The PDK used here is IHP SG13G2 with a modified .lib file: the timing, capacitance and power values were changed, while the .lef, .gds and wire RC files are unchanged. All results below are for the modified .lib, and differ from what the original PDK gives.

`src/rtl/boton_peaton_if.sv`:
```
// Pedestrian button bus: raw button and semaforo lamps in, walk request and status out.
interface boton_peaton_if;
  logic       boton_raw;
  logic       rojo;
  logic       amarillo;
  logic       verde;
  logic       blanco;
  logic       pulsador;
  logic       espera;
  logic [7:0] servicios;
  logic       conflicto;

  modport master (
    output boton_raw, rojo, amarillo, verde, blanco,
    input  pulsador, espera, servicios, conflicto
  );

  modport slave (
    input  boton_raw, rojo, amarillo, verde, blanco,
    output pulsador, espera, servicios, conflicto
  );
endinterface

```
`src/rtl/boton_peaton.sv`:
```
// Pedestrian push-button front end: synchronizer, debouncer, request FSM and lamp-conflict monitor.
// Optional post-walk lockout is built only when BOTON_PEATON_LOCKOUT_EN is defined.
module boton_peaton #(
  parameter int DEB_CYCLES  = 4,
  parameter int LOCK_CYCLES = 16
) (
  input logic          clk,
  input logic          rst,
  boton_peaton_if.slave bus
);

  generate
    if (DEB_CYCLES < 2 || DEB_CYCLES > 255) begin : g_bad_deb
      $error("DEB_CYCLES must be in 2..255");
    end
    if (LOCK_CYCLES < 1 || LOCK_CYCLES > 65535) begin : g_bad_lock
      $error("LOCK_CYCLES must be in 1..65535");
    end
  endgenerate

  localparam logic [7:0] DEB_LAST = 8'(DEB_CYCLES - 1);

  typedef enum logic [1:0] {
    IDLE = 2'd0,
    PEND = 2'd1,
    WALK = 2'd2
`ifdef BOTON_PEATON_LOCKOUT_EN
    ,
    LOCK = 2'd3
`endif
  } state_t;

  logic [1:0] sync_reg;
  logic       sync_level;
  logic       deb_reg;
  logic [7:0] deb_cnt_reg;
  logic       press_reg;

  state_t     state_reg;
  state_t     state_next;
  logic       pulsador_reg;
  logic       pulsador_next;
  logic       espera_reg;
  logic       espera_next;
  logic [7:0] servicios_reg;
  logic [7:0] servicios_next;
  logic       conflicto_reg;
  logic       conflicto_next;
  logic       lamp_bad;

  always_ff @(posedge clk or posedge rst) begin
    if (rst) begin
      sync_reg <= 2'b00;
    end else begin
      sync_reg <= {sync_reg[0], bus.boton_raw};
    end
  end

  assign sync_level = sync_reg[1];

  // Level only flips after DEB_CYCLES uninterrupted disagreeing samples; press fires on the rising flip.
  always_ff @(posedge clk or posedge rst) begin
    if (rst) begin
      deb_reg     <= 1'b0;
      deb_cnt_reg <= 8'd0;
      press_reg   <= 1'b0;
    end else begin
      press_reg <= 1'b0;
      if (sync_level == deb_reg) begin
        deb_cnt_reg <= 8'd0;
      end else if (deb_cnt_reg == DEB_LAST) begin
        deb_reg     <= sync_level;
        deb_cnt_reg <= 8'd0;
        press_reg   <= sync_level;
      end else begin
        deb_cnt_reg <= deb_cnt_reg + 8'd1;
      end
    end
  end

`ifdef BOTON_PEATON_LOCKOUT_EN
  localparam logic [15:0] LOCK_LAST = 16'(LOCK_CYCLES - 1);
  logic [15:0] lock_cnt_reg;
  logic [15:0] lock_cnt_next;

  always_ff @(posedge clk or posedge rst) begin
    if (rst) begin
      lock_cnt_reg <= 16'd0;
    end else begin
      lock_cnt_reg <= lock_cnt_next;
    end
  end
`endif

  always_ff @(posedge clk or posedge rst) begin
    if (rst) begin
      state_reg     <= IDLE;
      pulsador_reg  <= 1'b0;
      espera_reg    <= 1'b0;
      servicios_reg <= 8'd0;
      conflicto_reg <= 1'b0;
    end else begin
      state_reg     <= state_next;
      pulsador_reg  <= pulsador_next;
      espera_reg    <= espera_next;
      servicios_reg <= servicios_next;
      conflicto_reg <= conflicto_next;
    end
  end

  always_comb begin
    state_next     = state_reg;
    servicios_next = servicios_reg;
`ifdef BOTON_PEATON_LOCKOUT_EN
    lock_cnt_next  = lock_cnt_reg;
`endif
    case (state_reg)
      IDLE: begin
        // A walk phase already in progress swallows a coincident press.
        if (bus.blanco) begin
          state_next = WALK;
        end else if (press_reg) begin
          state_next = PEND;
        end
      end
      PEND: begin
        if (bus.blanco) begin
          state_next = WALK;
          if (servicios_reg != 8'hFF) begin
            servicios_next = servicios_reg + 8'd1;
          end
        end
      end
      WALK: begin
        if (!bus.blanco) begin
`ifdef BOTON_PEATON_LOCKOUT_EN
          state_next    = LOCK;
          lock_cnt_next = 16'd0;
`else
          state_next = IDLE;
`endif
        end
      end
`ifdef BOTON_PEATON_LOCKOUT_EN
      LOCK: begin
        if (lock_cnt_reg == LOCK_LAST) begin
          state_next = IDLE;
        end else begin
          lock_cnt_next = lock_cnt_reg + 16'd1;
        end
      end
`endif
      default: begin
        state_next = IDLE;
      end
    endcase

    pulsador_next = (state_next == PEND);
    espera_next   = (state_next == PEND);
  end

  // Walk lamp with a vehicle-go lamp, or all vehicle lamps dark, is latched until reset.
  always_comb begin
    lamp_bad = (bus.blanco && (bus.verde || bus.amarillo)) ||
               (!bus.rojo && !bus.amarillo && !bus.verde);
    conflicto_next = conflicto_reg | lamp_bad;
  end

  assign bus.pulsador  = pulsador_reg;
  assign bus.espera    = espera_reg;
  assign bus.servicios = servicios_reg;
  assign bus.conflicto = conflicto_reg;

endmodule

```
`src/flat_wrapper.sv`:
```
// flat-port wrapper written by rule: the top's interface ports become plain ports
module boton_peaton_flat 
#(
  parameter int DEB_CYCLES  = 4,
  parameter int LOCK_CYCLES = 16
)
  (clk, rst, bus_boton_raw, bus_rojo, bus_amarillo, bus_verde, bus_blanco, bus_pulsador, bus_espera, bus_servicios, bus_conflicto);
  boton_peaton_if bus_i ();
  input logic clk;
  input logic rst;
  input wire logic [$bits(bus_i.boton_raw)-1:0] bus_boton_raw;
  input wire logic [$bits(bus_i.rojo)-1:0] bus_rojo;
  input wire logic [$bits(bus_i.amarillo)-1:0] bus_amarillo;
  input wire logic [$bits(bus_i.verde)-1:0] bus_verde;
  input wire logic [$bits(bus_i.blanco)-1:0] bus_blanco;
  output wire logic [$bits(bus_i.pulsador)-1:0] bus_pulsador;
  output wire logic [$bits(bus_i.espera)-1:0] bus_espera;
  output wire logic [$bits(bus_i.servicios)-1:0] bus_servicios;
  output wire logic [$bits(bus_i.conflicto)-1:0] bus_conflicto;
  assign bus_i.boton_raw = bus_boton_raw;
  assign bus_i.rojo = bus_rojo;
  assign bus_i.amarillo = bus_amarillo;
  assign bus_i.verde = bus_verde;
  assign bus_i.blanco = bus_blanco;
  assign bus_pulsador = bus_i.pulsador;
  assign bus_espera = bus_i.espera;
  assign bus_servicios = bus_i.servicios;
  assign bus_conflicto = bus_i.conflicto;
  boton_peaton #(.DEB_CYCLES(DEB_CYCLES), .LOCK_CYCLES(LOCK_CYCLES)) u_core (.clk(clk), .rst(rst), .bus(bus_i));
endmodule
```
`config.mk`:
```
export PLATFORM = ihp-sg13g2
export DESIGN_NAME = boton_peaton_flat
export DESIGN_NICKNAME = d
export VERILOG_FILES = /design/src/rtl/boton_peaton_if.sv /design/src/rtl/boton_peaton.sv /design/src/flat_wrapper.sv
export SDC_FILE = /design/constraint.sdc
export NUM_CORES = 1
export LEC_CHECK = 0
export BUFFER_PORTS_ARGS = -buffer_cell sg13g2_buf_2
export CELL_PAD_IN_SITES_DETAIL_PLACEMENT = 0
export CELL_PAD_IN_SITES_GLOBAL_PLACEMENT = 2
export CORE_MARGIN = 24
export CORE_UTILIZATION = 37
export DETAILED_ROUTE_END_ITERATION = 12
export LIB_FILES = /design/modified/sg13g2_stdcell_typ_1p20V_25C.lib
export PLACE_DENSITY = 0.76
export SLEW_MARGIN = 15
export SYNTH_ARGS = -nofsm -noshare
export SYNTH_HDL_FRONTEND = slang
export SYNTH_SLANG_ARGS = --single-unit
```
`constraint.sdc`:
```
create_clock -name clk -period 1.2 [get_ports clk]
set_input_delay 0.18 -clock clk [delete_from_list [all_inputs] [get_ports clk]]
set_output_delay 0.18 -clock clk [all_outputs]
set_load 0.005 [all_outputs]
```
`ihp-sg13g2_excerpts/config.mk`:
```
# Some lines of ihp-sg13g2/config.mk
# The design's config.mk overrides what is set with ?=.
export DONT_USE_CELLS += \
sg13g2_lgcp_1 \
sg13g2_sighold \
sg13g2_slgcp_1 \
sg13g2_dfrbp_2
export IO_PLACER_V ?= Metal2
export IO_PLACER_H ?= Metal3
export MIN_ROUTING_LAYER    ?= Metal2
export MAX_ROUTING_LAYER    ?= Metal5
```
`ihp-sg13g2_excerpts/tech.lef`:
```
# Some lines of ihp-sg13g2/lef/sg13g2_tech.lef
LAYER Metal1
  TYPE ROUTING ;
  DIRECTION HORIZONTAL ;
  PITCH 0.42 ;
  WIDTH 0.16 ;
END Metal1
LAYER Metal2
  TYPE ROUTING ;
  DIRECTION VERTICAL ;
  PITCH 0.48 ;
  WIDTH 0.20 ;
END Metal2
LAYER Metal3
  TYPE ROUTING ;
  DIRECTION HORIZONTAL ;
  PITCH 0.42 ;
  WIDTH 0.20 ;
END Metal3
LAYER Metal4
  TYPE ROUTING ;
  DIRECTION VERTICAL ;
  PITCH 0.48 ;
  WIDTH 0.20 ;
END Metal4
LAYER Metal5
  TYPE ROUTING ;
  DIRECTION HORIZONTAL ;
  PITCH 0.42 ;
  WIDTH 0.20 ;
END Metal5
# Some lines of ihp-sg13g2/lef/sg13g2_stdcell.lef
SITE CoreSite
  CLASS CORE ;
  SIZE 0.48 BY 3.78 ;
END CoreSite
```
`ihp-sg13g2_excerpts/setRC.tcl`:
```
# Some lines of ihp-sg13g2/setRC.tcl
# kohm/um and pF/um, for estimates until the routed wires are extracted.
set_layer_rc -layer Metal2 -resistance 2.53519E-03 -capacitance 1.69121E-04
set_layer_rc -layer Metal3 -resistance 1.54329E-03 -capacitance 1.82832E-04
set_layer_rc -layer Metal4 -resistance 6.31424E-04 -capacitance 1.66454E-04
set_layer_rc -layer Metal5 -resistance 6.84051E-04 -capacitance 8.57431E-05
set_wire_rc -signal -resistance 2.07259E-03 -capacitance 1.73072E-04
set_wire_rc -clock -resistance 2.48603E-03 -capacitance 1.44812E-04
```
`ihp-sg13g2_excerpts/modified/cells.lib`:
```
/* modified .lib (not the original values) */
/* An excerpt, not the whole library; the values are the modified ones that the flow read. Cells:
   for some kinds of gate, the type with the most total area after synthesis of the first run. It
   also covers part of the worst setup path after layout of the first run. Delay tables are given
   for some arcs of that path, cut to the rows and columns near its slews and loads. Of an arc's
   conditions, only those that set its delay on the path are kept. The other tables are samples, cut
   to their first index points. Everything else is left out. */
/* /design/modified/sg13g2_stdcell_typ_1p20V_25C.lib (modified) */
library (sg13g2_stdcell_typ_1p20V_25C) {
  delay_model : table_lookup;
  capacitive_load_unit (1,pf);
  leakage_power_unit : "1pW";
  time_unit : "1ns";
  voltage_unit : "1V";
  nom_voltage : 1.2;
  power_lut_template (POWER_7x7ds1) {
    variable_1 : input_transition_time;
    variable_2 : total_output_net_capacitance;
  }
  lu_table_template (TIMING_DELAY_7x7ds1) {
    variable_1 : input_net_transition;
    variable_2 : total_output_net_capacitance;
  }
  power_lut_template (passive_POWER_7x1ds1) {
    variable_1 : input_transition_time;
  }
  cell (sg13g2_a21oi_1) {
    area : 9.072;
    cell_leakage_power : 97.3055;
    pin (Y) {
      direction : "output";
      function : "!((A1*A2)+B1)";
      timing () {
        related_pin : "A1";
        timing_sense : negative_unate;
        timing_type : combinational;
        cell_rise (TIMING_DELAY_7x7ds1) {
          index_1 ("0.0186, 0.0966, 0.174");
          index_2 ("0.001, 0.0234");
          values ( \
            "0.0567613, 0.216231", \
            "0.0879038, 0.255506", \
            "0.104951, 0.288527" \
          );
        }
      }
    }
    pin (A1) {
      direction : "input";
      capacitance : 0.00352629;
    }
    pin (A2) {
      direction : "input";
      capacitance : 0.0035679;
    }
    pin (B1) {
      direction : "input";
      capacitance : 0.0033676;
    }
  }
  cell (sg13g2_and4_1) {
    area : 14.5152;
    cell_leakage_power : 109.374;
    pin (X) {
      direction : "output";
      function : "(A*B*C*D)";
      timing () {
        related_pin : "A";
        timing_sense : positive_unate;
        timing_type : combinational;
        cell_rise (TIMING_DELAY_7x7ds1) {
          index_1 ("0.0186, 0.0966, 0.174");
          index_2 ("0.001, 0.0234");
          values ( \
            "0.128575, 0.222214", \
            "0.162562, 0.256977", \
            "0.19032, 0.285771" \
          );
        }
      }
    }
    pin (A) {
      direction : "input";
      capacitance : 0.00267784;
    }
    pin (B) {
      direction : "input";
      capacitance : 0.00282024;
    }
    pin (C) {
      direction : "input";
      capacitance : 0.00281504;
    }
    pin (D) {
      direction : "input";
      capacitance : 0.00282404;
    }
  }
  cell (sg13g2_buf_1) {
    area : 7.2576;
    cell_leakage_power : 81.6346;
    pin (X) {
      direction : "output";
      function : "A";
    }
    pin (A) {
      direction : "input";
      capacitance : 0.00276134;
    }
  }
  cell (sg13g2_buf_4) {
    area : 14.5152;
    pin (X) {
      direction : "output";
      function : "A";
      timing () {
        related_pin : "A";
        timing_sense : positive_unate;
        timing_type : combinational;
        cell_fall (TIMING_DELAY_7x7ds1) {
          index_1 ("0.0186, 0.0966, 0.174");
          index_2 ("0.001, 0.0936, 0.156");
          values ( \
            "0.0849247, 0.172239, 0.2204", \
            "0.135789, 0.224475, 0.27285", \
            "0.169354, 0.260877, 0.309208" \
          );
        }
      }
    }
    pin (A) {
      direction : "input";
      capacitance : 0.00451662;
    }
  }
  cell (sg13g2_dfrbpq_1) {
    area : 48.9888;
    cell_leakage_power : 413.518;
    pin (Q) {
      direction : "output";
      function : "IQ";
    }
    pin (CLK) {
      direction : "input";
      capacitance : 0.00290816;
      internal_power () {
        rise_power (passive_POWER_7x1ds1) {
          index_1 ("0.0186, 0.0966");
          values ( \
            "0.0150236, 0.0144983" \
          );
        }
      }
    }
    pin (D) {
      direction : "input";
      capacitance : 0.0014906;
    }
    pin (RESET_B) {
      direction : "input";
      capacitance : 0.00534099;
    }
    ff (IQ,IQN) {
      clear : "RESET_B'";
      clocked_on : "CLK";
      next_state : "D";
    }
  }
  cell (sg13g2_dfrbpq_2) {
    area : 50.8032;
    pin (Q) {
      direction : "output";
      function : "IQ";
      timing () {
        related_pin : "CLK";
        timing_sense : non_unate;
        timing_type : rising_edge;
        cell_fall (TIMING_DELAY_7x7ds1) {
          index_1 ("0.0186, 0.0966, 0.174");
          index_2 ("0.001, 0.0468, 0.078");
          values ( \
            "0.185144, 0.254378, 0.293293", \
            "0.226854, 0.296008, 0.334966", \
            "0.254954, 0.324102, 0.363064" \
          );
        }
      }
    }
    pin (CLK) {
      direction : "input";
      capacitance : 0.00291801;
    }
    pin (D) {
      direction : "input";
      capacitance : 0.00149444;
    }
    pin (RESET_B) {
      direction : "input";
      capacitance : 0.00538726;
    }
    ff (IQ,IQN) {
      clear : "RESET_B'";
      clocked_on : "CLK";
      next_state : "D";
    }
  }
  cell (sg13g2_inv_1) {
    area : 5.4432;
    cell_leakage_power : 38.432;
    pin (Y) {
      direction : "output";
      function : "!(A)";
      timing () {
        related_pin : "A";
        timing_sense : negative_unate;
        timing_type : combinational;
        cell_rise (TIMING_DELAY_7x7ds1) {
          index_1 ("0.0186, 0.0966");
          index_2 ("0.001, 0.0234, 0.039");
          values ( \
            "0.0292019, 0.120554, 0.181955", \
            "0.0565634, 0.180878, 0.244726" \
          );
        }
      }
    }
    pin (A) {
      direction : "input";
      capacitance : 0.00286745;
    }
  }
  cell (sg13g2_mux2_1) {
    area : 18.144;
    cell_leakage_power : 167.511;
    pin (X) {
      direction : "output";
      function : "(!S*A0)+(S*A1)";
      timing () {
        related_pin : "S";
        timing_sense : negative_unate;
        timing_type : combinational;
        when : "(A0 * !A1)";
        cell_rise (TIMING_DELAY_7x7ds1) {
          index_1 ("0.0186, 0.0966, 0.174");
          index_2 ("0.001, 0.0234, 0.039");
          values ( \
            "0.152542, 0.243941, 0.301603", \
            "0.196499, 0.288036, 0.345716", \
            "0.223836, 0.315339, 0.372915" \
          );
        }
      }
    }
    pin (A0) {
      direction : "input";
      capacitance : 0.00314202;
    }
    pin (A1) {
      direction : "input";
      capacitance : 0.00325961;
    }
    pin (S) {
      direction : "input";
      capacitance : 0.00570685;
    }
  }
  cell (sg13g2_nand2_1) {
    area : 7.2576;
    cell_leakage_power : 58.4968;
    pin (Y) {
      direction : "output";
      function : "!(A*B)";
      internal_power () {
        related_pin : "B";
        rise_power (POWER_7x7ds1) {
          index_1 ("0.0186, 0.0966");
          index_2 ("0.001, 0.0234");
          values ( \
            "0.0035294, 0.00379634", \
            "0.00325338, 0.00355004" \
          );
        }
      }
    }
    pin (A) {
      direction : "input";
      capacitance : 0.00279935;
    }
    pin (B) {
      direction : "input";
      capacitance : 0.00288878;
    }
  }
  cell (sg13g2_nand3b_1) {
    area : 12.7008;
    pin (Y) {
      direction : "output";
      function : "!(!A_N*B*C)";
      timing () {
        related_pin : "A_N";
        timing_sense : positive_unate;
        timing_type : combinational;
        cell_fall (TIMING_DELAY_7x7ds1) {
          index_1 ("0.0186, 0.0966, 0.174");
          index_2 ("0.001, 0.0234");
          values ( \
            "0.104323, 0.293258", \
            "0.147561, 0.336523", \
            "0.174171, 0.363234" \
          );
        }
      }
    }
    pin (A_N) {
      direction : "input";
      capacitance : 0.00215588;
    }
    pin (B) {
      direction : "input";
      capacitance : 0.0028839;
    }
    pin (C) {
      direction : "input";
      capacitance : 0.00290014;
    }
  }
  cell (sg13g2_nor2_1) {
    area : 7.2576;
    cell_leakage_power : 78.7773;
    pin (Y) {
      direction : "output";
      function : "!(A+B)";
      internal_power () {
        related_pin : "B";
        rise_power (POWER_7x7ds1) {
          index_1 ("0.0186, 0.0966, 0.174");
          index_2 ("0.001, 0.0234, 0.039");
          values ( \
            "0.00414377, 0.00491882, 0.00492347", \
            "0.00398902, 0.00444894, 0.00451483", \
            "0.00427487, 0.00440791, 0.00444323" \
          );
        }
      }
    }
    pin (A) {
      direction : "input";
      capacitance : 0.00297987;
    }
    pin (B) {
      direction : "input";
      capacitance : 0.00286068;
    }
  }
  cell (sg13g2_nor2_2) {
    area : 10.8864;
    pin (Y) {
      direction : "output";
      function : "!(A+B)";
      timing () {
        related_pin : "A";
        timing_sense : negative_unate;
        timing_type : combinational;
        cell_rise (TIMING_DELAY_7x7ds1) {
          index_1 ("0.0186, 0.0966");
          index_2 ("0.001, 0.0234, 0.039");
          values ( \
            "0.0354551, 0.0955827, 0.136404", \
            "0.0564553, 0.123208, 0.164746" \
          );
        }
      }
    }
    pin (A) {
      direction : "input";
      capacitance : 0.00568725;
    }
    pin (B) {
      direction : "input";
      capacitance : 0.00549223;
    }
  }
  cell (sg13g2_o21ai_1) {
    area : 9.072;
    cell_leakage_power : 84.8488;
    pin (Y) {
      direction : "output";
      function : "!((A1+A2)*B1)";
      timing () {
        related_pin : "A1";
        timing_sense : negative_unate;
        timing_type : combinational;
        cell_rise (TIMING_DELAY_7x7ds1) {
          index_1 ("0.0186, 0.0966, 0.174");
          index_2 ("0.001, 0.0234");
          values ( \
            "0.0855571, 0.286243", \
            "0.122046, 0.327721", \
            "0.145772, 0.363219" \
          );
        }
      }
    }
    pin (A1) {
      direction : "input";
      capacitance : 0.00323669;
    }
    pin (A2) {
      direction : "input";
      capacitance : 0.00320698;
    }
    pin (B1) {
      direction : "input";
      capacitance : 0.00308124;
    }
  }
  cell (sg13g2_or3_1) {
    area : 12.7008;
    cell_leakage_power : 64.6192;
    pin (X) {
      direction : "output";
      function : "(A+B+C)";
      timing () {
        related_pin : "A";
        timing_sense : positive_unate;
        timing_type : combinational;
        cell_rise (TIMING_DELAY_7x7ds1) {
          index_1 ("0.0186, 0.0966, 0.174");
          index_2 ("0.001, 0.0234");
          values ( \
            "0.0703665, 0.144095", \
            "0.114932, 0.18909", \
            "0.145231, 0.220579" \
          );
        }
      }
    }
    pin (A) {
      direction : "input";
      capacitance : 0.00345033;
    }
    pin (B) {
      direction : "input";
      capacitance : 0.00336175;
    }
    pin (C) {
      direction : "input";
      capacitance : 0.0031961;
    }
  }
  cell (sg13g2_xor2_1) {
    area : 14.5152;
    cell_leakage_power : 184.817;
    pin (X) {
      direction : "output";
      function : "(A^B)";
      timing () {
        related_pin : "A";
        timing_sense : non_unate;
        timing_type : combinational;
        cell_rise (TIMING_DELAY_7x7ds1) {
          index_1 ("0.0186, 0.0966");
          index_2 ("0.001, 0.0234");
          values ( \
            "0.0569644, 0.184947", \
            "0.0847194, 0.217054" \
          );
        }
      }
    }
    pin (A) {
      direction : "input";
      capacitance : 0.00695178;
    }
    pin (B) {
      direction : "input";
      capacitance : 0.00621409;
    }
  }
}
```
# results with the modified .lib
Cells and area after synthesis of the first run, for the excerpt's cell types.
Instances and area: dfrbpq_1 (count 23, area 1126.7 sq um); nor2_1 (count 13, area 94.3 sq um); nand2_1 (count 8, area 58.1 sq um); xor2_1 (count 4, area 58.1 sq um); a21oi_1 (count 6, area 54.4 sq um); mux2_1 (count 3, area 54.4 sq um); and4_1 (count 2, area 29.0 sq um); inv_1 (count 5, area 27.2 sq um); nand3b_1 (count 2, area 25.4 sq um); or3_1 (count 1, area 12.7 sq um); nor2_2 (count 1, area 10.9 sq um); o21ai_1 (count 1, area 9.1 sq um); buf_1 (count 1, area 7.3 sq um); types not in the excerpt (10) (count 23, area 244.9 sq um); total (count 93, area 1812.6 sq um).

Slew, load and delay along the final worst setup path of the first run. Extracted parasitics: loads include the wires, and delays are computed at the effective capacitance, not at the whole load.

Kind: register to register. Launch clock arrival: 0.2707 ns.

Arcs: dfrbpq_2 (timing arc CLK -> Q, edge in and out rise -> fall, wire delay to the input 0.0000 ns, input transition 0.0542 ns, load 0.0131 pF, cell delay 0.2224 ns); nand3b_1 (timing arc A_N -> Y, edge in and out fall -> fall, wire delay to the input 0.0002 ns, input transition 0.0370 ns, load 0.0052 pF, cell delay 0.1502 ns); buf_4 (timing arc A -> X, edge in and out fall -> fall, wire delay to the input 0.0000 ns, input transition 0.0951 ns, load 0.0202 pF, cell delay 0.1531 ns); nor2_2 (timing arc A -> Y, edge in and out fall -> rise, wire delay to the input 0.0004 ns, input transition 0.0432 ns, load 0.0205 pF, cell delay 0.0960 ns); nand3_1 (timing arc B -> Y, edge in and out rise -> fall, wire delay to the input 0.0004 ns, input transition 0.1186 ns, load 0.0070 pF, cell delay 0.1692 ns); mux2_1 (timing arc S -> X, edge in and out fall -> rise, wire delay to the input 0.0001 ns, input transition 0.1343 ns, load 0.0019 pF, cell delay 0.2134 ns).

Arrival time: 1.2762 ns. Required time: 1.3510 ns. Setup slack: 0.0748 ns.

# results with the modified .lib
==> impl_metrics.yaml, run 1 <==
setup_path:
  critPathKind: "reg2reg"
  cp_cell_sequence: "nand3b_1 > buf_4 > nor2_2 > nand3_1 > mux2_1"
  r2r-start: "u_core.state_reg[1]"
  ff2ff_path_depth: 5
  critPathRequiredTime_ps: 1350
  r2r_slack_ps: 70
  start_kind: "register"
  critPathArrivalTime_ps: 1280
  endpoint_kind: "register"
  worstReg2RegEnd: "u_core.bus.servicios[6]"
  worstSetupStartpoint: "u_core.state_reg[1]"
  path_max_fanout: 5
  cpMaxStageDelayCell: "dfrbpq_2"
  max_stage_delay_ps: 220
grt:
  grt_max_degree: 9
  gr-usage-all-layers_pct: 2.982
  grt_pass1_wl_um: 4428
  grt_pass1_vias: 775
  grt_overflow: 0
  antenna_found_initial: 0
worst_hold_path:
  holdPathEnd: "u_core.bus.pulsador"
  hp-start: "bus_blanco"
  hold_depth: 3
  min_path_type: "in2reg"
power_and_ir_drop:
  ir_worst_vdd_v: 0.009067
  p_leak_nw: 116.9
  power_density_mw_per_mm2: 976.4
detailed_routing:
  wl_metal4_um: 2
  via_per_inst: 5.485
  wl_per_cell_um: 20.45
  firstDrtPassIters: 3
  drc: 0
  ant_nets: 0
  vias: 713
  wl_um: 2659
  wl_metal3_um: 1339
  drtIter0Drc: 27
  wl_metal2_um: 1318
synth:
  syn_area_mm2: 0.001813
  synth_warnings: 1
  syn_inst: 93
  synth_seq_cells: 23
  ys_seq_area_share_pct: 62.16
  ys_types: 23
  avgSynthCellArea_um2: 19.49
  syn_nets: 100
sta:
  fin_worst_skew_ps: 7.070
  period_needed_ps: 1125
  tightestPinTransition_ps: 309.2
  finalWorstSetupSlack_ps: 74.82
  max-slew-margin-rel_pct: 87.67
  drv_fanout: 0
  hold_viol: 0
  finalSetupViolations: 0
  rsz0062_at_grt: "false"
  slew_viol_final: 0
  fmaxAchievable_mhz: 888.7
  tns_ps: 0
  period_share_pct: 93.77
die:
  coreArea_mm2: 0.004473
  die_w_um: 118.0
  start_util_pct: 40.53
  tap-cell-count: 0
  pin_count: 18
  die_h_um: 118.0
  rows: 17
  die_area_mm2: 0.01392
layout:
  syn_to_final_growth_pct: 20.32
  drive_gt1_share_pct: 23.85
  fin_util_pct: 48.76
  final_nets: 138
  antenna_cells: 0
  multiInputGateArea_um2: 658.6
  seqCellArea_mm2: 0.001129
  fillCellCount: 273
clock_network:
  worstSkewPairLatency_ps: 280
  h-tree-depth: 2
  root_buffer: "buf_4"
  cts_buffer_depth: 2
  cts_tree: "built"
  cts_made_buffers: 5
  numClockSinks: 23
  cts.clk_slew.worst_paths_ps: 60
job:
  cap_violations: 0
placed_design:
  dp_hpwl_um: 2118
  pre_cts_slack_ps: -15.95
  port_buffers: 17
  gp_congestion: 0.5070
run_status:
  status: "finished clean"
[per-layer routing]
| layer | track usage, % | vias up | part of all wire [%] |
|---|---|---|---|
| Metal1 | - | 405 | - |
| Metal4 | 0 | 0 | 0.075 |
| Metal5 | 0 | - | 0 |
| Metal2 | 6.210 | 306 | 50 |
| Metal3 | 5.731 | 2 | 50 |
[worst max-delay path, delay by kind of cell, from the launching register on]
kind	cells	cell delay, ps
flops	1	220
mux	1	210
simple gates	3	420
buf+inv	1	150
[synthesized netlist by cell type (all sizes together)]
library cell / number / area (µm²)
and2: 3 / 27.22
inv: 5 / 27.22
xor2: 4 / 58.06
or2: 1 / 9.072
nand4: 4 / 43.55
nor4: 1 / 10.89
nand3b: 2 / 25.40
nand3: 3 / 27.22
dfrbpq: 23 / 1127
nand2: 8 / 58.06
mux2: 4 / 74.39
o21ai: 1 / 9.072
xnor2: 3 / 43.55
nor3: 2 / 18.14
and4: 2 / 29.03
nand2b: 3 / 27.22
a21oi: 6 / 54.43
or3: 1 / 12.70
buf: 1 / 7.258
nor2: 14 / 105.2
nor2b: 2 / 18.14
[layout make-up]
| type | instances | area share, % |
|---|---|---|
| clock buffers | 6 | 3.744 |
| flip-flops and latches | 23 | 51.75 |
| multi-input cells | 64 | 30.20 |
| inverters | 5 | 1.248 |
| repair buffers | 32 | 13.06 |
[worst max-delay path by stage]
stage,to,slack (ps)
after floorplan,u_core.bus.servicios[3],80
after global placement,u_core.bus.servicios[3],20
after detailed placement,u_core.bus.servicios[3],-20
after CTS,u_core.bus.servicios[3],20
after global routing,u_core.bus.servicios[6],1
final,u_core.bus.servicios[6],70
[cells by family after synthesis]
kind of cell / after synthesis / synth area share (%)
compound gates: 7 / 3.504
xor+xnor: 7 / 5.606
buf+inv: 6 / 1.902
flops: 23 / 62.16
mux: 4 / 4.104
simple gates: 46 / 22.72
[where the power goes]
group / total [mW] / switching [mW] / internal [mW]
clock network: 0.379 / 0.161 / 0.218
registers: 1.57 / 0.0418 / 1.52
logic: 0.185 / 0.0830 / 0.102
[cell usage in the layout, fill, tap and decap left out, types with 4 or more instances in the layout]
cell      netlist  routed
a21oi_1         6       6
buf_1           1      10
buf_2           0      21
buf_4           0       6
dfrbpq_1       23      22
inv_1           5       5
nand2_1         8       8
nand4_1         4       4
nor2_1         13      13
xor2_1          4       4
[what timing repair did]
action,4_1_cts,5_1_grt
gates resized for setup,0,2
endpoints found under the hold margin,1,0
pin swaps,0,2
setup buffers,1,1
hold buffers,1,0
endpoints found under the setup margin,1,4
gates cloned,0,0
[per-stage QoR]
step	std cells	instance area (µm²)	hold slack, ps	power, mW
floorplan	93	1813	204.7	1.696
global placement	121	2052	207.4	1.767
detailed placement	121	2052	208.6	1.769
CTS	129	2157	180.2	2.139
global route	130	2181	191.3	2.200
finish	130	2181	184.7	2.129
Note: power is estimated with default switching activity, not from simulation.
==> run 2, diff against run 1 <==
--- a/config.mk
+++ b/config.mk
@@ -9,10 +9,10 @@
 export CELL_PAD_IN_SITES_DETAIL_PLACEMENT = 0
 export CELL_PAD_IN_SITES_GLOBAL_PLACEMENT = 2
 export CORE_MARGIN = 24
-export CORE_UTILIZATION = 37
+export CORE_UTILIZATION = 40
 export DETAILED_ROUTE_END_ITERATION = 12
 export LIB_FILES = /design/modified/sg13g2_stdcell_typ_1p20V_25C.lib
-export PLACE_DENSITY = 0.76
+export PLACE_DENSITY = 0.81
 export SLEW_MARGIN = 15
 export SYNTH_ARGS = -nofsm -noshare
 export SYNTH_HDL_FRONTEND = slang
==> constraint.sdc (replaced) <==
create_clock -name clk -period 1.45 [get_ports clk]
set_input_delay 0.2175 -clock clk [delete_from_list [all_inputs] [get_ports clk]]
set_output_delay 0.2175 -clock clk [all_outputs]
set_load 0.005 [all_outputs]
# results with the modified .lib
==> impl_metrics.yaml, run 2 (synthesis gave the netlist of run 1 again) <==
placed_design:
  gp_congestion: 0.5226
  port_buffers: 17
  dpl.cell_count: 112
  dp_hpwl_um: 2002
  place_area_mm2: 0.001981
detailed_routing:
  wl_um: 2587
  via_per_inst: 5.681
  wl_metal2_um: 1225
  wl_metal3_um: 1360
  ant_nets: 0
  drc: 0
  drtIter0Drc: 16
  firstDrtPassIters: 2
  wl_metal4_um: 1
  wl_per_cell_um: 21.74
  vias: 676
setup_path:
  critPathRequiredTime_ps: 1620
  r2r_slack_ps: 210
  worstReg2RegEnd: "u_core.bus.servicios[3]"
  endpoint_kind: "register"
  r2r-start: "u_core.bus.pulsador"
  path_max_fanout: 5
  start_kind: "register"
  ff2ff_path_depth: 4
  critPathArrivalTime_ps: 1410
  critPathKind: "reg2reg"
job:
  cap_violations: 0
clock_network:
  ctsResizeCount: 0
  cts.clk_slew.worst_paths_ps: 90
  cts_tree: "built"
  cts_setup_buffers: 0
  h-tree-depth: 2
  cts_made_buffers: 5
  root_buffer: "buf_2"
  numClockSinks: 23
  cts_buffer_depth: 2
  worstSkewPairLatency_ps: 290
power_and_ir_drop:
  p_seq_share_pct: 77.6
  p_leak_nw: 116.5
  switching_share_pct: 13.44
  pwr-share-comb_pct: 8.2
  ir_worst_vdd_v: 0.003903
  pwr-share-clk_pct: 14.2
  p_int_mw: 1.433
  power_density_mw_per_mm2: 806.9
  switchingPower_uw: 222.5
grt:
  gr-usage-all-layers_pct: 2.948
  grt_pass1_vias: 729
  grt_overflow: 0
  grt_max_degree: 9
  grt_pass1_wl_um: 4320
  antenna_found_initial: 0
run_status:
  status: "finished clean"
sta:
  slew_viol_final: 0
  fin_worst_skew_ps: 5.357
  max-slew-margin-rel_pct: 87.39
  rsz0062_at_grt: "false"
  finalSetupViolations: 0
  hold_viol: 0
  period_share_pct: 85.38
  tightestPinTransition_ps: 316.3
  drv_fanout: 0
  fmaxAchievable_mhz: 807.8
  period_needed_ps: 1238
  tns_ps: 0
worst_hold_path:
  hp-start: "bus_blanco"
  min_path_type: "in2reg"
  holdPathEnd: "u_core.bus.pulsador"
  hold_depth: 2
layout:
  final_area_mm2: 0.002052
  final_nets: 127
  instances_no_fill: 119
  syn_to_final_growth_pct: 13.21
  final_cell_mix: "23 x buf_2, 23 x dfrbpq_1, 13 x nor2_1"
  antenna_cells: 0
  fin_util_pct: 47.52
  drive_gt1_share_pct: 21.01
die:
  die_w_um: 115.3
  die_area_mm2: 0.01330
  die_h_um: 115.3
  start_util_pct: 41.97
  coreArea_mm2: 0.004318
  rows: 17
  tap-cell-count: 0
  pin_count: 18
[run 2: layout make-up]
| cell class | count | area, µm² |
|---|---|---|
| Sequential cell | 23 | 1127 |
| Fill cell | 252 | 2266 |
| Timing Repair Buffer | 21 | 192.3 |
| Clock buffer | 6 | 54.43 |
| Inverter | 5 | 27.22 |
| Multi-Input combinational cell | 64 | 651.4 |
[run 2: timing repair]
item	CTS	global route
setup endpoints to repair	0	0
hold endpoints to repair	0	1
hold buffers	0	1
[run 2: worst max path at each step]
stage	endpoint	startpoint	slack (ps)	cells after the start
3_5_place_dp	u_core.bus.servicios[3]	bus_blanco	170	5
4_1_cts	u_core.bus.servicios[3]	u_core.bus.pulsador	200	4
5_1_grt	u_core.bus.servicios[3]	u_core.bus.pulsador	90	4
3_3_place_gp	u_core.bus.servicios[3]	bus_blanco	170	5
6_report	u_core.bus.servicios[3]	u_core.bus.pulsador	210	4
2_1_floorplan	u_core.bus.servicios[3]	u_core.bus.pulsador	330	4
[run 2: power by group through the flow]
stage          logic, mW  registers (mW)  clock network (mW)
3_3_place_gp       0.139            1.31                   0
3_5_place_dp       0.137            1.32                   0
2_1_floorplan     0.0941            1.31                   0
6_report           0.136            1.29               0.234
5_1_grt            0.151            1.29               0.267
4_1_cts            0.137            1.28               0.247
[run 2: worst max-delay path: stages, from the launching register on]
cell and delay, ps:
dfrbpq_1 270, nand3b_1 260, nor3_1 200, and2_1 180
mux2_1 220
[run 2: through the flow]
stage / setup slack (ps) / total power, mW / hold WS, ps
6_report: 212.0 / 1.656 / 92.88
5_1_grt: 92.89 / 1.707 / 65.46
4_1_cts: 202.2 / 1.669 / 11.62
3_5_place_dp: 168.1 / 1.453 / 207.6
3_3_place_gp: 174.9 / 1.453 / 205.4
2_1_floorplan: 330.7 / 1.403 / 204.7
[run 2: routing by layer]
metal,share of wire [%],GRT usage (%)
Metal2,47,6.011
Metal4,0.039,0
Metal5,0,0
Metal3,53,5.765
==> run 3, diff against run 2 <==
--- a/config.mk
+++ b/config.mk
@@ -13,6 +13,7 @@
 export DETAILED_ROUTE_END_ITERATION = 12
 export LIB_FILES = /design/modified/sg13g2_stdcell_typ_1p20V_25C.lib
 export PLACE_DENSITY = 0.81
+export SETUP_SLACK_MARGIN = 0.4
 export SLEW_MARGIN = 15
 export SYNTH_ARGS = -nofsm -noshare
 export SYNTH_HDL_FRONTEND = slang
# results with the modified .lib
==> impl_metrics.yaml, run 3 (synthesis gave the netlist of run 1 again) <==
die:
  die_h_um: 115.3
  die_area_mm2: 0.01330
  tap-cell-count: 0
  start_util_pct: 41.97
  die_w_um: 115.3
  pin_count: 18
  rows: 17
  coreArea_mm2: 0.004318
detailed_routing:
  wl_metal2_um: 1617
  via_per_inst: 5.567
  wl_metal3_um: 1408
  drc: 0
  firstDrtPassIters: 3
  wl_per_cell_um: 21.96
  wl_metal4_um: 70
  vias: 785
  topRoutingLayerUsed: "Metal4"
  drtIter0Drc: 25
  wl_um: 3096
  ant_nets: 0
placed_design:
  port_buffers: 17
  pre_cts_slack_ps: 190.6
  dp_hpwl_um: 1973
  place_area_mm2: 0.001994
  gp_congestion: 0.5090
clock_network:
  cts_made_buffers: 5
  worstSkewPairLatency_ps: 300
  cts_buffer_depth: 2
  cts_tree: "built"
  h-tree-depth: 2
  cts.clk_slew.worst_paths_ps: 100
  numClockSinks: 23
  root_buffer: "buf_2"
sta:
  period_share_pct: 79.35
  finalWorstSetupSlack_ps: 299.4
  max-slew-margin-rel_pct: 85.82
  tns_ps: 0
  hold_ws_ps: 81.56
  tightestPinTransition_ps: 355.5
  slew_viol_final: 0
  hold_viol: 0
  rsz0062_at_grt: "true"
  drv_fanout: 0
  finalSetupViolations: 0
  fmaxAchievable_mhz: 869.1
  period_needed_ps: 1151
  fin_worst_skew_ps: 9.276
setup_path:
  cp_cell_sequence: "nand4_1 > nor2_2 > buf_1 > nand2_2 > mux2_2"
  r2r_slack_ps: 300
  cpMaxStageDelayCell: "dfrbpq_2"
  path_max_fanout: 4
  max_stage_delay_ps: 260
  start_kind: "register"
  critPathArrivalTime_ps: 1340
  endpoint_kind: "register"
  critPathKind: "reg2reg"
  cp_num_buf_inv: 1
  path_delay_family: "simple AND/OR/NAND/NOR gates"
  critPathRequiredTime_ps: 1640
grt:
  grt_overflow: 0
  antenna_found_initial: 0
  gr-usage-all-layers_pct: 2.941
  grt_pass1_wl_um: 4291
  grt_max_degree: 9
  grt_pass1_vias: 757
power_and_ir_drop:
  switchingPower_uw: 248.6
  pwr-share-comb_pct: 10.1
  power_density_mw_per_mm2: 754.8
  p_int_mw: 1.465
  pwr-share-clk_pct: 14.2
  switching_share_pct: 14.51
  ir_worst_vdd_v: 0.005462
  p_leak_nw: 105.7
  p_seq_share_pct: 75.7
layout:
  multiInputGateArea_um2: 678.6
  drive_gt1_share_pct: 33.33
  seqCellArea_mm2: 0.001150
  syn_to_final_growth_pct: 25.22
  fillCellCount: 258
  final_common_cell: "buf_2"
  final_nets: 149
  final_cell_mix: "26 x buf_2, 22 x buf_1, 13 x nor2_1, 13 x dfrbpq_2, 10 x dfrbpq_1"
  antenna_cells: 0
  final_area_mm2: 0.002270
job:
  cap_violations: 0
worst_hold_path:
  min_path_type: "in2reg"
run_status:
  status: "finished clean"
[run 3: changes by cell type in the layout (fill, tap and decap cells not counted), sizes merged]
| cell | change |
|---|---|
| buf | +22 |
[run 3: repair_timing]
item / 4_1_cts / 5_1_grt
hold endpoints to repair: 0 / 1
hold buffers: 0 / 1
cloned: 0 / 0
pin swaps: 3 / 6
resized for setup: 6 / 11
setup buffers: 5 / 17
endpoints found under the setup margin: 9 / 14
[run 3: metrics by stage]
stage                     power, mW  util, %  instances
after floorplan               1.405        -         93
after global placement        1.457    46.18        112
after detailed placement      1.458    46.18        112
after CTS                     1.685    48.57        123
after global routing          1.768    52.56        141
final                         1.713    52.56        141
[run 3: per-layer routing]
layer / global-route usage, % / vias up
Metal1: - / 426
Metal2: 6.216 / 348
Metal3: 5.582 / 11
Metal4: 0 / 0
Metal5: 0 / -
[run 3: path summary, 6_finish.rpt]
path                                          from                 endpoint  cells after the start
max                        u_core.bus.servicios[2]  u_core.bus.servicios[4]                      5
min                                     bus_blanco      u_core.bus.pulsador                      2
max reg2reg                u_core.bus.servicios[2]  u_core.bus.servicios[4]                      5
min reg2reg                     u_core.sync_reg[0]       u_core.sync_reg[1]                      0
max in group asynchronous                      rst    u_core.deb_cnt_reg[0]                      3
min in group asynchronous                      rst    u_core.deb_cnt_reg[2]                      2
[run 3: final cells by class]
cell class | instances | share of cell area, %
timing repair buffer | 43 | 15.75
inverter | 5 | 1.279
sequential | 23 | 50.68
clock buffer | 6 | 2.398
multi-input combinational | 64 | 29.90
[run 3: power groups by stage]
| stage | clock network [mW] | registers, mW | logic, mW |
|---|---|---|---|
| after detailed placement | 0 | 1.32 | 0.141 |
| after floorplan | 0 | 1.31 | 0.0959 |
| after global placement | 0 | 1.32 | 0.141 |
| after CTS | 0.247 | 1.29 | 0.146 |
| after global routing | 0.273 | 1.30 | 0.194 |
| final | 0.244 | 1.30 | 0.173 |
